**src/rtl/rtc_bus_reader_if.sv**
```systemverilog
`default_nettype none
// ============================================================================
// rtc_bus_reader_if : multiplexed address/data strobe bus to the external RTC
// Revision 1.0
// ============================================================================
interface rtc_bus_reader_if;
  logic [7:0] ad_in;
  logic [7:0] ad_out;
  logic       ad_oe;
  logic       cs_n;
  logic       rd_n;
  logic       wr_n;
  logic       a_d;

  modport master (
    input  ad_in,
    output ad_out, ad_oe, cs_n, rd_n, wr_n, a_d
  );

  modport slave (
    output ad_in,
    input  ad_out, ad_oe, cs_n, rd_n, wr_n, a_d
  );
endinterface
`default_nettype wire

```
**src/rtl/rtc_bus_reader.sv**
```systemverilog
`default_nettype none
// ============================================================================
// rtc_bus_reader : periodically reads nine BCD time registers from the RTC
// Revision 1.0
// ============================================================================
module rtc_bus_reader #(
  parameter int T_PHASE        = 10,
  parameter int REFRESH_CYCLES = 1000000
) (
  input  wire              clk,
  input  wire              rst_n,
  input  wire              read_now,
  rtc_bus_reader_if.master bus,
  output logic             busy,
  output logic             valid,
  output logic [7:0]       dia,
  output logic [7:0]       mes,
  output logic [7:0]       ano,
  output logic [7:0]       horar,
  output logic [7:0]       minr,
  output logic [7:0]       segr,
  output logic [7:0]       horat,
  output logic [7:0]       mint,
  output logic [7:0]       segt
);
  localparam int c_cnt_w  = (T_PHASE > 1) ? $clog2(T_PHASE) : 1;
  localparam int c_idle_w = (REFRESH_CYCLES > 1) ? $clog2(REFRESH_CYCLES) : 1;
  localparam logic [c_cnt_w-1:0]  c_cnt_last  = c_cnt_w'(T_PHASE - 1);
  localparam logic [c_idle_w-1:0] c_idle_last = c_idle_w'(REFRESH_CYCLES - 1);
  localparam logic [3:0]          c_last_idx  = 4'd8;

  typedef enum logic [2:0] {
    S_IDLE   = 3'd0,
    S_ADDR   = 3'd1,
    S_AGAP   = 3'd2,
    S_DATA   = 3'd3,
    S_DGAP   = 3'd4,
    S_COMMIT = 3'd5
  } state_t;

  state_t              r_state;
  state_t              w_next;
  logic [c_cnt_w-1:0]  r_cnt;
  logic [c_idle_w-1:0] r_idle;
  logic [3:0]          r_idx;
  logic                r_pwrup;
  logic [7:0]          r_shadow [0:8];
  logic [7:0]          w_addr;
  logic                w_phase_end;
  logic                w_start;

  assign w_phase_end = (r_cnt == c_cnt_last);
  // r_pwrup forces the first read straight after reset release
  assign w_start     = r_pwrup | read_now | (r_idle == c_idle_last);

  always_comb begin
    w_addr = 8'h00;
    case (r_idx)
      4'd0:    w_addr = 8'h21;
      4'd1:    w_addr = 8'h22;
      4'd2:    w_addr = 8'h23;
      4'd3:    w_addr = 8'h24;
      4'd4:    w_addr = 8'h25;
      4'd5:    w_addr = 8'h26;
      4'd6:    w_addr = 8'h41;
      4'd7:    w_addr = 8'h42;
      4'd8:    w_addr = 8'h43;
      default: w_addr = 8'h00;
    endcase
  end

  always_comb begin
    w_next     = r_state;
    bus.cs_n   = 1'b1;
    bus.rd_n   = 1'b1;
    bus.wr_n   = 1'b1;
    bus.a_d    = 1'b1;
    bus.ad_oe  = 1'b0;
    bus.ad_out = 8'h00;
    busy       = 1'b1;
    valid      = 1'b0;
    case (r_state)
      S_IDLE: begin
        busy = 1'b0;
        if (w_start) w_next = S_ADDR;
      end
      S_ADDR: begin
        bus.cs_n   = 1'b0;
        bus.a_d    = 1'b0;
        bus.wr_n   = 1'b0;
        bus.ad_oe  = 1'b1;
        bus.ad_out = w_addr;
        if (w_phase_end) w_next = S_AGAP;
      end
      S_AGAP: begin
        // keep driving the address after cs_n rises for RTC hold time
        bus.a_d    = 1'b0;
        bus.ad_oe  = 1'b1;
        bus.ad_out = w_addr;
        if (w_phase_end) w_next = S_DATA;
      end
      S_DATA: begin
        bus.cs_n = 1'b0;
        bus.rd_n = 1'b0;
        if (w_phase_end) w_next = S_DGAP;
      end
      S_DGAP: begin
        if (w_phase_end) w_next = (r_idx == c_last_idx) ? S_COMMIT : S_ADDR;
      end
      S_COMMIT: begin
        valid  = 1'b1;
        w_next = S_IDLE;
      end
      default: w_next = S_IDLE;
    endcase
  end

  always_ff @(posedge clk or negedge rst_n) begin
    if (!rst_n) begin
      r_state <= S_IDLE;
      r_cnt   <= '0;
      r_idle  <= '0;
      r_idx   <= 4'd0;
      r_pwrup <= 1'b1;
      for (int i = 0; i < 9; i++) r_shadow[i] <= 8'h00;
      dia   <= 8'h00;
      mes   <= 8'h00;
      ano   <= 8'h00;
      horar <= 8'h00;
      minr  <= 8'h00;
      segr  <= 8'h00;
      horat <= 8'h00;
      mint  <= 8'h00;
      segt  <= 8'h00;
    end else begin
      r_state <= w_next;

      if (r_state == S_IDLE || r_state == S_COMMIT || w_phase_end) r_cnt <= '0;
      else r_cnt <= r_cnt + 1'b1;

      if (r_state == S_IDLE) begin
        r_idle <= w_start ? '0 : r_idle + 1'b1;
        if (w_start) r_pwrup <= 1'b0;
      end

      if (r_state == S_DATA && w_phase_end) r_shadow[r_idx] <= bus.ad_in;

      if (r_state == S_DGAP && w_phase_end && r_idx != c_last_idx) r_idx <= r_idx + 4'd1;
      else if (r_state == S_COMMIT) r_idx <= 4'd0;

      // load on the edge into COMMIT so new data is visible alongside valid
      if (r_state == S_DGAP && w_next == S_COMMIT) begin
        segr  <= r_shadow[0];
        minr  <= r_shadow[1];
        horar <= r_shadow[2];
        dia   <= r_shadow[3];
        mes   <= r_shadow[4];
        ano   <= r_shadow[5];
        segt  <= r_shadow[6];
        mint  <= r_shadow[7];
        horat <= r_shadow[8];
      end
    end
  end
endmodule
`default_nettype wire

```
**src/flat_wrapper.sv**
```systemverilog
// flat-port wrapper written by rule: the top's interface ports become plain ports
module rtc_bus_reader_flat 
#(
  parameter int T_PHASE        = 10,
  parameter int REFRESH_CYCLES = 1000000
)
  (clk, rst_n, read_now, busy, valid, dia, mes, ano, horar, minr, segr, horat, mint, segt, bus_ad_in, bus_ad_out, bus_ad_oe, bus_cs_n, bus_rd_n, bus_wr_n, bus_a_d);
  rtc_bus_reader_if bus_i ();
  input  wire clk;
  input  wire rst_n;
  input  wire read_now;
  output logic busy;
  output logic valid;
  output logic [7:0] dia;
  output logic [7:0] mes;
  output logic [7:0] ano;
  output logic [7:0] horar;
  output logic [7:0] minr;
  output logic [7:0] segr;
  output logic [7:0] horat;
  output logic [7:0] mint;
  output logic [7:0] segt;
  input wire logic [$bits(bus_i.ad_in)-1:0] bus_ad_in;
  output wire logic [$bits(bus_i.ad_out)-1:0] bus_ad_out;
  output wire logic [$bits(bus_i.ad_oe)-1:0] bus_ad_oe;
  output wire logic [$bits(bus_i.cs_n)-1:0] bus_cs_n;
  output wire logic [$bits(bus_i.rd_n)-1:0] bus_rd_n;
  output wire logic [$bits(bus_i.wr_n)-1:0] bus_wr_n;
  output wire logic [$bits(bus_i.a_d)-1:0] bus_a_d;
  assign bus_i.ad_in = bus_ad_in;
  assign bus_ad_out = bus_i.ad_out;
  assign bus_ad_oe = bus_i.ad_oe;
  assign bus_cs_n = bus_i.cs_n;
  assign bus_rd_n = bus_i.rd_n;
  assign bus_wr_n = bus_i.wr_n;
  assign bus_a_d = bus_i.a_d;
  rtc_bus_reader #(.T_PHASE(T_PHASE), .REFRESH_CYCLES(REFRESH_CYCLES)) u_core (.clk(clk), .rst_n(rst_n), .read_now(read_now), .bus(bus_i), .busy(busy), .valid(valid), .dia(dia), .mes(mes), .ano(ano), .horar(horar), .minr(minr), .segr(segr), .horat(horat), .mint(mint), .segt(segt));
endmodule
```
**config.mk**
```make
export PLATFORM = ihp-sg13g2
export DESIGN_NAME = rtc_bus_reader_flat
export DESIGN_NICKNAME = d
export VERILOG_FILES = /design/src/rtl/rtc_bus_reader_if.sv /design/src/rtl/rtc_bus_reader.sv /design/src/flat_wrapper.sv
export SDC_FILE = /design/constraint.sdc
export NUM_CORES = 1
export LEC_CHECK = 0
export BUFFER_PORTS_ARGS = -buffer_cell sg13g2_buf_2
export CAP_MARGIN = 20
export CORE_MARGIN = 20
export CORE_UTILIZATION = 60
export DETAILED_ROUTE_END_ITERATION = 10
export GPL_ROUTABILITY_DRIVEN = 0
export GPL_TIMING_DRIVEN = 0
export PLACE_DENSITY = 0.9
export SLEW_MARGIN = 5
export SYNTH_ARGS = -nofsm -noshare
export SYNTH_HDL_FRONTEND = slang
export SYNTH_SLANG_ARGS = --single-unit
export TNS_END_PERCENT = 1
```
**constraint.sdc**
```tcl
create_clock -name clk -period 4.1 [get_ports clk]
set_input_delay 0.82 -clock clk [delete_from_list [all_inputs] [get_ports clk]]
set_output_delay 0.82 -clock clk [all_outputs]
set_load 0.005 [all_outputs]
```
## After elaboration in Yosys (flattened, before gate mapping)

Memory sizes are Yosys's and may differ from the RTL's.
Cells that the tools add are included.

- Register bits after elaboration: 176
- Bits in latches: 0
- RAM bits: 0
- Bits in read-only memories: 80
- Output and inout bits: 87
- Word-level logic and storage cells: 76
- Memories kept: 1

- Add/sub/neg operators: 3
- Multipliers: 0
- Div/mod/pow operators: 0
- Magnitude comparators: 2
- Equality and inequality tests: 10
- Shift-type cells: 0
- Mux-type cells: 22
- Bitwise operators: 3
- Reductions and logical operators: 12

Memory list:

| memory | depth | width | rd ports | clocked after Yosys merged registers in | wr ports | line | source |
|---|---|---|---|---|---|---|---|
| (name not given) | 16 | 5 | 1 | 0 | 0 | rtc_bus_reader.sv:58 | `case (r_idx)` |

Operator list:

| operator | count |
|---|---|
| 72-bit bitwise mux | 1 |
| 8-bit demux with 4-bit select | 1 |
| 20-bit by 1-bit adder with 20-bit output, second input constant | 1 |
| 20-bit == test, second input constant | 1 |
| 20-bit two-way mux | 1 |
| 3-bit two-way mux | 6 |
| 8-bit two-way mux | 2 |
| 3-bit one-hot mux with 5 select lines | 1 |
| 4-bit two-way mux | 3 |
| 3-bit == test, second input constant | 3 |
| 4-bit by 1-bit adder with 4-bit output, second input constant | 2 |
| 4-bit == test, second input constant | 2 |
| 1-bit two-way mux | 7 |
| 3-bit by 2-bit == test with 1-bit output, second input constant | 2 |
| 5-bit greater-or-equal comparator, second input constant | 1 |
| 1-bit logical AND | 5 |
| 5-bit by 1-bit less-than comparator with 1-bit output, second input constant | 1 |
| 4-bit NOT with 5-bit output | 1 |
| 4-bit inequality test, second input constant | 1 |
| 2-bit OR reduction | 2 |
| 3-bit by 1-bit == test with 1-bit output, second input constant | 1 |
| 3-bit logical NOT | 1 |
| 1-bit logical OR | 2 |
| 1-bit OR | 2 |
| 2 further kinds | 2 |

## Depth between registers and ports, before layout

Gate-level depths: netlist of run 1.

- Depth after elaboration: 6
- Mapped depth: 9
- Gate-level depth less buffers: 6

## Worst setup path before layout of run 1

Ideal clock, no wire load.

- Path kind: input -> register
- Start point: in read_now
- End point: reg u_core.ano[0]
- Setup time: 0.118 ns
- Arrival time: 1.603 ns
- Required time: 3.982 ns
- Path slack: 2.379 ns
- Cell stages on the path: 7
- Cells stage by stage: nor2b_1 > nor2_1 > nor4_1 > a22oi_1 > buf_8 > buf_8 > mux2_1

- Word-level cells in the longest chain between the ends: 6

RTL lines:

| element | line | source |
|---|---|---|
| from (decl) | flat_wrapper.sv:11 | `input wire read_now;` |
| 1-bit OR (2 in a row) | rtc_bus_reader.sv:54 | `assign w_start = r_pwrup \| read_now \| (r_idle == c_idle_last);` |
| 3-bit two-way mux | rtc_bus_reader.sv:85 | `if (w_start) w_next = S_ADDR;` |
| 3-bit one-hot mux with 5 select lines | rtc_bus_reader.sv:82 | `case (r_state)` |
| 3-bit == test | rtc_bus_reader.sv:152 | `if (r_state == S_DGAP && w_next == S_COMMIT) begin` |
| 1-bit logical AND | rtc_bus_reader.sv:152 |  |
| to (signal assigned) | rtc_bus_reader.sv:158 | `ano <= r_shadow[5];` |
| to (decl) | rtc_bus_reader.sv:18 | `output logic [7:0] ano,` |

No other way between the ends.
A chain may end at the register's enable or synchronous reset.

## Final worst setup path of run 1

- Start point: reg u_core.r_idle[1]
- End point: reg u_core.minr[1]

- Word-level cells in the longest chain between the ends: 6

RTL lines:

| element | line | source |
|---|---|---|
| from (decl) | rtc_bus_reader.sv:44 | `logic [c_idle_w-1:0] r_idle;` |
| from (signal assigned) | rtc_bus_reader.sv:142 | `r_idle <= w_start ? '0 : r_idle + 1'b1;` |
| 20-bit == test | rtc_bus_reader.sv:54 |  |
| 1-bit OR | rtc_bus_reader.sv:54 |  |
| 3-bit two-way mux | rtc_bus_reader.sv:85 |  |
| 3-bit one-hot mux with 5 select lines | rtc_bus_reader.sv:82 |  |
| 3-bit == test | rtc_bus_reader.sv:152 |  |
| 1-bit logical AND | rtc_bus_reader.sv:152 |  |
| to (signal assigned) | rtc_bus_reader.sv:154 | `minr <= r_shadow[1];` |
| to (decl) | rtc_bus_reader.sv:20 | `output logic [7:0] minr,` |

No other way between the ends.

==> impl_metrics.toml, run 1 <==
[synth]
synth-seq-cells = 176
yosys_warnings = 1
synth_cells = 556
yosysTopAreaCell = "dfrbpq_1"
synth_area_sq_mm = 0.01354
synth_cell_type_count = 29
avgSynthCellArea_sq_um = 24.35
synth-seq-area-share_pct = 63.69
synthTopCellsByArea = "dfrbpq_1, mux2_1, nand3_1, nor2_1, nand2_1"
synth_top_area_share_pct = 63.69

[route]
drt-pass1-iter-count = 4
drc_errors = 0
vias = 5030
avgViaCountPerCell = 6.601
antenna_left = 0
wl_mm = 26.03
drtIter0Drc = 314
wl_per_cell_microns = 34.15

[timing]
finalMaxSlewViolations = 0
slew_headroom_pct = 83.77
drv_fanout = 1
fin_tns_setup_ps = 0
setup_violations = 0
hold_viol_final = 0
period_minus_slack_ps = 2337
whs_ps = 283.6
worst_pin_slew_ps = 407.0
timing.fmax_mhz = 427.8
finalCritPeriodShare_pct = 57.01
skew_ps = 15.68
grt_setup_unrepaired = "false"

[placement]
hpwl_mm = 18.23
io_buffers = 86
dp_cells = 697

[cells_and_area]
fin_nets = 759
n_fill_cell = 801
drive_above_1_share_pct = 21.52
final_cells = 762
area_growth_pct = 20.47
finish.utilization_pct = 73.87
diodes = 0

[setup_path]
crit_path_top_delay_cell = "buf_1"
r2r_start = "u_core.r_idle[1]$_DFFE_PN0P_"
cp_max_fo = 8
crit_family = "buffers and inverters"
r2r_setup_slack_ps = 1760
crit_type = "register to register"
worstPathCellList = "nand3_1, buf_2, nor3_2, nand4_1, a22oi_1, buf_8, buf_1, buf_8, buf_1, mux2_1"
cp-end-kind = "register"
required_ps = 4350
crit_start = "u_core.r_idle[1]$_DFFE_PN0P_"
reg2regPathDepth = 10
arrival_ps = 2580
cp.buffers_inverters = 5
critPathMaxStageDelay_ps = 330
r2r-end = "u_core.minr[1]$_DFFE_PN0P_"
startpoint_type = "register"

[power_and_ir_drop]
pwr-share-clk_pct = 42.0
power.total_w = 0.004135
p_sw_w = 0.0006217
p_leak_nw = 511.3
ir_drop_uv = 3380
power.share.sequential_pct = 56.5
power_frac_comb_pct = 1.6
power.density_mw_per_mm2 = 253.6
swShare_pct = 15.03
p_int_w = 0.003513

[die]
die_area_sq_mm = 0.03618
die_w_microns = 190.2
core.rowCount = 39
core_area_sq_mm = 0.02208
io_pins = 98
tap_cells = 0
die_h_microns = 190.2
start_util_pct = 61.32

[clock_network]
clk_pin_slew_ps = 30
clock_sinks = 176
cts_setup_buffers = 0
holdBufCountCts = 0
post_cts_resize_count = 0
clock_latency_ps = 380
numCtsBuffers = 49
tritoncts = "built"
htreeDepth = 5
root_buffer = "buf_8"
clockBufferDepth = 3

[min_path]
holdPathEnd = "u_core.r_pwrup$_DFFE_PN1P_"
worstHoldPathType = "register to register"
hold_depth = 1
min_from = "u_core.r_pwrup$_DFFE_PN1P_"

[status]
violations = "fanout limit"
status = "finished with violations"

[global_route]
grt_remaining_overflow = 0
grt_pass1_vias = 5242
grt_max_degree = 17
antenna_found_initial = 0
track_usage_pct = 9.742
grt_pass1_wl_mm = 39.72

[job]
cap_violations = 0
worst reg2reg max path, stage by stage, from the launching register on:
cell and delay (ps):
dfrbpq_1 220, nand3_1 100, buf_2 120, nor3_2 210, nand4_1 290, a22oi_1 190
buf_8 110, buf_1 330, buf_8 180, buf_1 240, mux2_1 230
worst max-delay path by stage:
stage | to | slack [ps] | cells after the start
floorplan | u_core.ano[0]$_DFFE_PN0P_ | 2380 | 7
global placement | u_core.segt[4]$_DFFE_PN0P_ | 1030 | 1
detailed placement | u_core.minr[4]$_DFFE_PN0P_ | 1600 | 10
CTS | bus_ad_out[2] | 1750 | 7
global route | u_core.horat[7]$_DFFE_PN0P_ | 1670 | 10
finish | u_core.minr[1]$_DFFE_PN0P_ | 1760 | 10
stage by stage:
stage	cell area [sq um]	setup WS (ps)
detailed placement	14720	1604
global route	16310	1668
global placement	14330	1031
CTS	16310	1749
finish	16310	1763
floorplan	13550	2379
layout by cell type, fill, tap and decap left out:
cell / Yosys / final
inv_2: 1 / 1
tielo: 1 / 3
nand4_1: 12 / 12
mux2_1: 147 / 147
a22oi_1: 3 / 3
buf_2: 15 / 101
xor2_1: 12 / 12
a21oi_1: 4 / 4
and4_1: 2 / 2
or2_1: 5 / 5
nor4_1: 6 / 6
nor3_2: 3 / 3
and2_1: 3 / 3
inv_1: 10 / 26
a21o_1: 1 / 1
buf_4: 1 / 1
buf_16: 0 / 16
dfrbpq_1: 176 / 176
nor3_1: 9 / 9
buf_8: 8 / 41
nand2b_1: 10 / 10
nand3b_1: 3 / 3
nand2_1: 27 / 27
buf_1: 23 / 76
xnor2_1: 6 / 6
nand3_1: 25 / 25
nor2_1: 29 / 29
nor2b_1: 6 / 6
o21ai_1: 7 / 7
nor4_2: 1 / 1
synth_stat cells:
cell	n
nand2b_1	10
xnor2_1	6
dfrbpq_1	176
nor2_1	29
xor2_1	12
nor4_2	1
buf_4	1
mux2_1	147
nand2_1	27
inv_2	1
nor2b_1	6
nor3_2	3
nor3_1	9
tielo	1
a22oi_1	3
o21ai_1	7
nand3b_1	3
buf_2	15
nand4_1	12
inv_1	10
a21oi_1	4
and4_1	2
buf_8	8
a21o_1	1
nor4_1	6
buf_1	23
and2_1	3
nand3_1	25
or2_1	5
cells by family (layout without fill, tap and decap cells):
family,Yosys count,after routing,synth area share (%)
xor gates and xnor gates,18,18,1.930
other,1,3,0.05361
buffers and inverters,58,262,4.195
muxes,147,147,19.70
DFF,176,176,63.69
and+or+nand+nor,141,141,9.355
AOI/OAI and AO/OA,15,15,1.071
state kept, by name (all words and copies together), names as in the netlist:
| register | count |
|---|---|
| u_core.horat | 8 |
| u_core.r_shadow | 72 |
| u_core.mint | 8 |
| u_core.ano | 8 |
| u_core.r_cnt | 4 |
| u_core.dia | 8 |
| u_core.segr | 8 |
| u_core.r_idx | 4 |
| u_core.minr | 8 |
| u_core.r_idle | 20 |
| u_core.r_state | 3 |
| u_core.segt | 8 |
| u_core.horar | 8 |
| u_core.mes | 8 |
| u_core.r_pwrup | 1 |
power groups by stage:
stage,Combinational [W],Sequential [W],Clock (W)
floorplan,0.0000228,0.00235,0
global placement,0.0000494,0.00236,0
detailed placement,0.0000626,0.00235,0
CTS,0.0000647,0.00233,0.00174
global route,0.0000704,0.00234,0.00181
finish,0.0000649,0.00233,0.00174
metal layers:
layer | GRT usage, % | vias to the layer above | part of all wire, % | wire (microns)
Metal5 | 0 | - | 0.015 | 4
Metal4 | 0.07421 | 2 | 2.5 | 657
Metal3 | 13.89 | 104 | 40 | 10470
Metal2 | 26.49 | 2469 | 57 | 14890
Metal1 | - | 2455 | - | -
area by class of cell:
class | count | area, sq um | share of cell area, %
repair buffers | 139 | 1165 | 7.143
inverters | 11 | 61.69 | 0.3783
clock inverters | 16 | 87.09 | 0.5340
plain buffers | 47 | 506.2 | 3.104
tie cells | 3 | 21.77 | 0.1335
multi-input cells | 321 | 4340 | 26.61
flip-flops and latches | 176 | 8622 | 52.87
clock buffers | 49 | 1504 | 9.223
Note: power is estimated with default switching activity, not from simulation.
==> run 2: changes to the inputs <==
--- a/config.mk
+++ b/config.mk
@@ -8,11 +8,11 @@
 export BUFFER_PORTS_ARGS = -buffer_cell sg13g2_buf_2
 export CAP_MARGIN = 20
 export CORE_MARGIN = 20
-export CORE_UTILIZATION = 60
+export CORE_UTILIZATION = 57
 export DETAILED_ROUTE_END_ITERATION = 10
 export GPL_ROUTABILITY_DRIVEN = 0
 export GPL_TIMING_DRIVEN = 0
-export PLACE_DENSITY = 0.9
+export PLACE_DENSITY = 0.87
 export SLEW_MARGIN = 5
 export SYNTH_ARGS = -nofsm -noshare
 export SYNTH_HDL_FRONTEND = slang
==> constraint.sdc (replaced) <==
create_clock -name clk -period 2.2 [get_ports clk]
set_input_delay 0.44 -clock clk [delete_from_list [all_inputs] [get_ports clk]]
set_output_delay 0.44 -clock clk [all_outputs]
set_load 0.005 [all_outputs]
==> run 2 against run 1 <==
  * The flow still finishes with violations (fanout limit)
  * Clock power increased by 86%
  * Critical path depth unchanged
  * Register-to-register slack got worse by 1600 ps
  * Worst setup slack got worse by 1600 ps
  * Die area increased by 4.1%
  * Cell area increased by 0.39%
  * Combinational power increased by 88%
  * Sequential power increased by 87%
  * Sequential share of layout area decreased by 0.21 points
  * Global-route usage decreased by 0.24 points
==> impl_metrics.toml, run 2 (synthesized netlist as in run 1, its figures left out) <==
[timing]
timing.fmax_mhz = 489.0
hold_viol_final = 0
worst_pin_slew_ps = 395.1
finalCritPeriodShare_pct = 92.95
skew_ps = 13.43
slew_headroom_pct = 84.24
drv_fanout = 1
finalMaxSlewViolations = 0
whs_ps = 289.6
grt_setup_unrepaired = "false"
fin_tns_setup_ps = 0
setup_violations = 0
period_minus_slack_ps = 2045

[clock_network]
holdBufCountCts = 0
clock_latency_ps = 370
clock_sinks = 176
clk_pin_slew_ps = 30
tritoncts = "built"
numCtsBuffers = 49
root_buffer = "buf_8"
htreeDepth = 5
clockBufferDepth = 3

[placement]
hpwl_mm = 18.48
io_buffers = 86
dp_cells = 699

[cells_and_area]
diodes = 0
final_cells = 768
reg.largest.list = "u_core.r_shadow: 72 flops, u_core.r_idle: 20 flops"
drive_above_1_share_pct = 21.74
max_flop_register = "u_core.r_shadow"
largest_reg_flops = 72
multiInputGateArea_sq_mm = 0.004340
n_fill_cell = 863
fin_nets = 765
regArea_sq_mm = 0.008622
layout_commonest_cell = "dfrbpq_1"
final_cell_mix = "dfrbpq_1, mux2_1, buf_2"
area_growth_pct = 20.94

[route]
avgViaCountPerCell = 6.643
drt-pass1-iter-count = 4
wl_per_cell_microns = 34.48
wl_mm = 26.48
drtIter0Drc = 259
vias = 5102
drc_errors = 0
antenna_left = 0

[setup_path]
crit_start = "u_core.r_idle[1]$_DFFE_PN0P_"
reg2regPathDepth = 10
startpoint_type = "register"
required_ps = 2440
r2r_start = "u_core.r_idle[1]$_DFFE_PN0P_"
cp_max_fo = 8
r2r-end = "u_core.horat[0]$_DFFE_PN0P_"
crit_path_end = "u_core.horat[0]$_DFFE_PN0P_"
crit_type = "register to register"
cp-end-kind = "register"
r2r_setup_slack_ps = 150
arrival_ps = 2290

[die]
start_util_pct = 58.29
core.rowCount = 40
tap_cells = 0
core_area_sq_mm = 0.02322
die_w_microns = 194.1
die_area_sq_mm = 0.03768
die_h_microns = 194.1
io_pins = 98

[status]
status = "finished with violations"
violations = "fanout limit"

[power_and_ir_drop]
p_leak_nw = 586.4
power.total_w = 0.007710
ir_drop_uv = 3344
power.density_mw_per_mm2 = 470.9

[global_route]
grt_remaining_overflow = 0
track_usage_pct = 9.502
grt_pass1_vias = 5300
grt_max_degree = 17
use_metal2_pct = 25.37
grt_pass1_wl_mm = 40.30
use_metal3_pct = 13.75
gr-usage-metal4_pct = 0.2155
busiest_layer = "Metal2"
antenna_found_initial = 0

[min_path]
worstHoldPathType = "register to register"

[job]
cap_violations = 0
## run 2: area by class of cell
type	instances	area share (%)
flip-flops and latches	176	52.67
multi-input cells	321	26.51
clock buffers	49	9.188
repair buffers	145	7.503
plain buffers	47	3.092
clock inverters	16	0.5320
inverters	11	0.3768
tie cells	3	0.1330
## run 2: repair_timing
action	CTS	global route
setup buffers	0	4
endpoints found under the setup margin	56	56
pin swaps	0	2
gates resized for setup	1	1
## run 2: report_power, final
| group | switching (W) | internal, W |
|---|---|---|
| combinational | 0.0000791 | 0.0000430 |
| sequential | 0.0000248 | 0.00432 |
| clock | 0.00106 | 0.00218 |
| total | 0.00116 | 0.00655 |
## run 2: critical path, cell delays in order, from the launching register on
cell and delay [ps]:
dfrbpq_1 220, nand3_1 90, buf_2 120, nor3_2 210, nand4_1 220, a22oi_1 160, buf_8 110, buf_2 200
buf_8 140, buf_1 230, mux2_1 220
## run 2: worst min-delay path by stage
stage / start / to / slack, ps / cells after the start
after floorplan: u_core.r_pwrup$_DFFE_PN1P_ / u_core.r_pwrup$_DFFE_PN1P_ / 260 / 1
after global placement: u_core.r_pwrup$_DFFE_PN1P_ / u_core.r_pwrup$_DFFE_PN1P_ / 270 / 1
after detailed placement: u_core.r_pwrup$_DFFE_PN1P_ / u_core.r_pwrup$_DFFE_PN1P_ / 280 / 1
after CTS: bus_ad_in[7] / u_core.r_shadow[71]$_DFFE_PN0P_ / 270 / 2
after global routing: bus_ad_in[0] / u_core.r_shadow[56]$_DFFE_PN0P_ / 260 / 2
final: u_core.r_pwrup$_DFFE_PN1P_ / u_core.r_pwrup$_DFFE_PN1P_ / 290 / 1
## run 2: per-layer routing
| metal | up-vias | wire [microns] |
|---|---|---|
| Metal1 | 2484 | - |
| Metal2 | 2477 | 14470 |
| Metal3 | 138 | 10880 |
| Metal4 | 3 | 1119 |
| Metal5 | - | 19 |
## run 2: stage by stage
step / setup WS, ps / util (%) / area (sq um)
6_report: 155.0 / 70.49 / 16370
4_1_cts: 39.17 / 70.29 / 16320
2_1_floorplan: 847.9 / - / 13550
3_3_place_gp: -501.5 / 61.71 / 14330
5_1_grt: 2.244 / 70.49 / 16370
3_5_place_dp: -123.5 / 63.43 / 14730
==> run 3: changes to the inputs <==
--- a/config.mk
+++ b/config.mk
@@ -7,6 +7,7 @@
 export LEC_CHECK = 0
 export BUFFER_PORTS_ARGS = -buffer_cell sg13g2_buf_2
 export CAP_MARGIN = 20
+export CORE_ASPECT_RATIO = 0.7
 export CORE_MARGIN = 20
 export CORE_UTILIZATION = 57
 export DETAILED_ROUTE_END_ITERATION = 10
==> run 3 against run 2 <==
  * The run still ends with fanout limit unresolved
  * Highest routed layer is now Metal4
  * Critical path type unchanged
  * Sequential share of layout area barely moved
  * Final cell count is 0.13% lower
  * First-iteration DRC count down 6.6%
  * Routed wire length shrank 5.3%
  * Largest power group unchanged
  * Critical path depth stayed put
  * Via count fell by 3.9%
  * Non-clock buffer count is 1 lower
  * Total power decreased by 0.52%
==> impl_metrics.toml, run 3 (synthesized netlist as in run 1, its figures left out) <==
[global_route]
busiest_layer = "Metal2"
grt_pass1_vias = 5198
antenna_found_initial = 0
use_metal2_pct = 21.68
use_metal3_pct = 14.71
grt_max_degree = 17
grt_pass1_wl_mm = 38.55
gr-usage-metal4_pct = 0.04716
track_usage_pct = 8.910
grt_remaining_overflow = 0

[route]
drt-pass1-iter-count = 5
vias = 4901
drc_errors = 0
drtIter0Drc = 242
wl_per_cell_microns = 32.69
avgViaCountPerCell = 6.390
antenna_left = 0
wl_mm = 25.08

[setup_path]
required_ps = 2450
crit_type = "register to register"
crit_start = "u_core.r_idle[1]$_DFFE_PN0P_"
startpoint_type = "register"
r2r_start = "u_core.r_idle[1]$_DFFE_PN0P_"
cp_max_fo = 8
arrival_ps = 2310
r2r_setup_slack_ps = 140
cp-end-kind = "register"

[clock_network]
clockBufferDepth = 3
root_buffer = "buf_8"
clock_latency_ps = 370
tritoncts = "built"
clk_pin_slew_ps = 30
holdBufCountCts = 0
clock_sinks = 176
htreeDepth = 5
numCtsBuffers = 49

[die]
die_h_microns = 168.9
io_pins = 98
start_util_pct = 59.03
core_area_sq_mm = 0.02293
die_w_microns = 224.2
tap_cells = 0
core.rowCount = 33
die_area_sq_mm = 0.03787

[cells_and_area]
diodes = 0
fin_nets = 764
n_fill_cell = 896
area_growth_pct = 20.83
reg.largest.list = "u_core.r_shadow: 72 flops, u_core.r_idle: 20 flops"
layout_commonest_cell = "dfrbpq_1"
final_cell_mix = "dfrbpq_1, mux2_1, buf_2"
max_flop_register = "u_core.r_shadow"
largest_reg_flops = 72
drive_above_1_share_pct = 22.29
finish.utilization_pct = 71.33

[power_and_ir_drop]
swShare_pct = 14.64
ir_drop_uv = 5836
p_int_w = 0.006546
p_leak_nw = 558.0
pwr-share-clk_pct = 41.7
power.total_w = 0.007669
p_sw_w = 0.001123
power.density_mw_per_mm2 = 468.9
power.share.sequential_pct = 56.7
power_frac_comb_pct = 1.5

[job]
cap_violations = 0

[timing]
drv_fanout = 1
hold_viol_final = 0
skew_ps = 5.661
worst_pin_slew_ps = 370.9
timing.fmax_mhz = 484.5
finalMaxSlewViolations = 0
setup_violations = 0
finalCritPeriodShare_pct = 93.82
period_minus_slack_ps = 2064
grt_setup_unrepaired = "false"
slew_headroom_pct = 85.21

[min_path]
worstHoldPathType = "register to register"
min_from = "u_core.r_pwrup$_DFFE_PN1P_"

[placement]
io_buffers = 86
hpwl_mm = 18.36

[status]
violations = "fanout limit"
status = "finished with violations"
-- run 3: cell type report --
class | count | area, sq um | share of cell area (%)
sequential | 176 | 8622 | 52.71
clock buffer | 49 | 1504 | 9.196
clock inverter | 16 | 87.09 | 0.5324
multi-input combinational | 321 | 4340 | 26.53
timing repair buffer | 144 | 1214 | 7.421
inverter | 11 | 61.69 | 0.3771
buffer | 47 | 506.2 | 3.095
tie | 3 | 21.77 | 0.1331
-- run 3: worst paths after layout --
path / endpoint / cells past startpoint
min in group asynchronous: u_core.segt[6]$_DFFE_PN0P_ / 3
max in group asynchronous: u_core.dia[6]$_DFFE_PN0P_ / 6
hold reg to reg: u_core.r_pwrup$_DFFE_PN1P_ / 1
hold / removal: u_core.r_pwrup$_DFFE_PN1P_ / 1
setup / recovery: u_core.mes[5]$_DFFE_PN0P_ / 10
setup reg to reg: u_core.mes[5]$_DFFE_PN0P_ / 10
-- run 3: worst max-delay path, cell delays in order, from the launching register on --
cell,delay [ps]
dfrbpq_1,220
nand3_1,110
buf_2,120
nor3_2,220
nand4_1,250
a22oi_1,210
buf_8,120
buf_2,200
buf_8,130
buf_2,160
mux2_1,200
-- run 3: power groups by stage --
stage / logic (W) / clock network [W] / registers (W)
2_1_floorplan: 0.0000424 / 0 / 0.00438
3_3_place_gp: 0.0000921 / 0 / 0.00440
3_5_place_dp: 0.000117 / 0 / 0.00438
4_1_cts: 0.000119 / 0.00322 / 0.00435
5_1_grt: 0.000131 / 0.00336 / 0.00435
6_report: 0.000118 / 0.00320 / 0.00435
-- run 3: per-stage QoR --
stage | instance area [sq um] | setup slack, ps | instances | TNS (ps) | hold slack (ps)
6_report | 16360 | 136.0 | 767 | 0 | 279.4
5_1_grt | 16360 | 4.193 | 767 | 0 | 264.9
4_1_cts | 16320 | 48.63 | 763 | 0 | 256.9
3_5_place_dp | 14720 | -119.8 | 698 | -4014 | 278.1
3_3_place_gp | 14330 | -461.7 | 644 | -74060 | 272.9
2_1_floorplan | 13550 | 847.9 | 558 | 0 | 260.8
-- run 3: routing by layer --
| metal | wire (microns) | part of all wire [%] | vias up |
|---|---|---|---|
| Metal3 | 11610 | 46 | 131 |
| Metal1 | - | - | 2474 |
| Metal2 | 12820 | 51 | 2296 |
| Metal5 | 0 | 0 | - |
| Metal4 | 640 | 2.6 | 0 |
-- run 3: timing repair --
action | 4_1_cts | 5_1_grt
endpoints found under the hold margin | 0 | 0
pin swaps | 0 | 2
setup buffers | 0 | 4
gates resized for setup | 1 | 6
setup endpoints to repair | 48 | 48
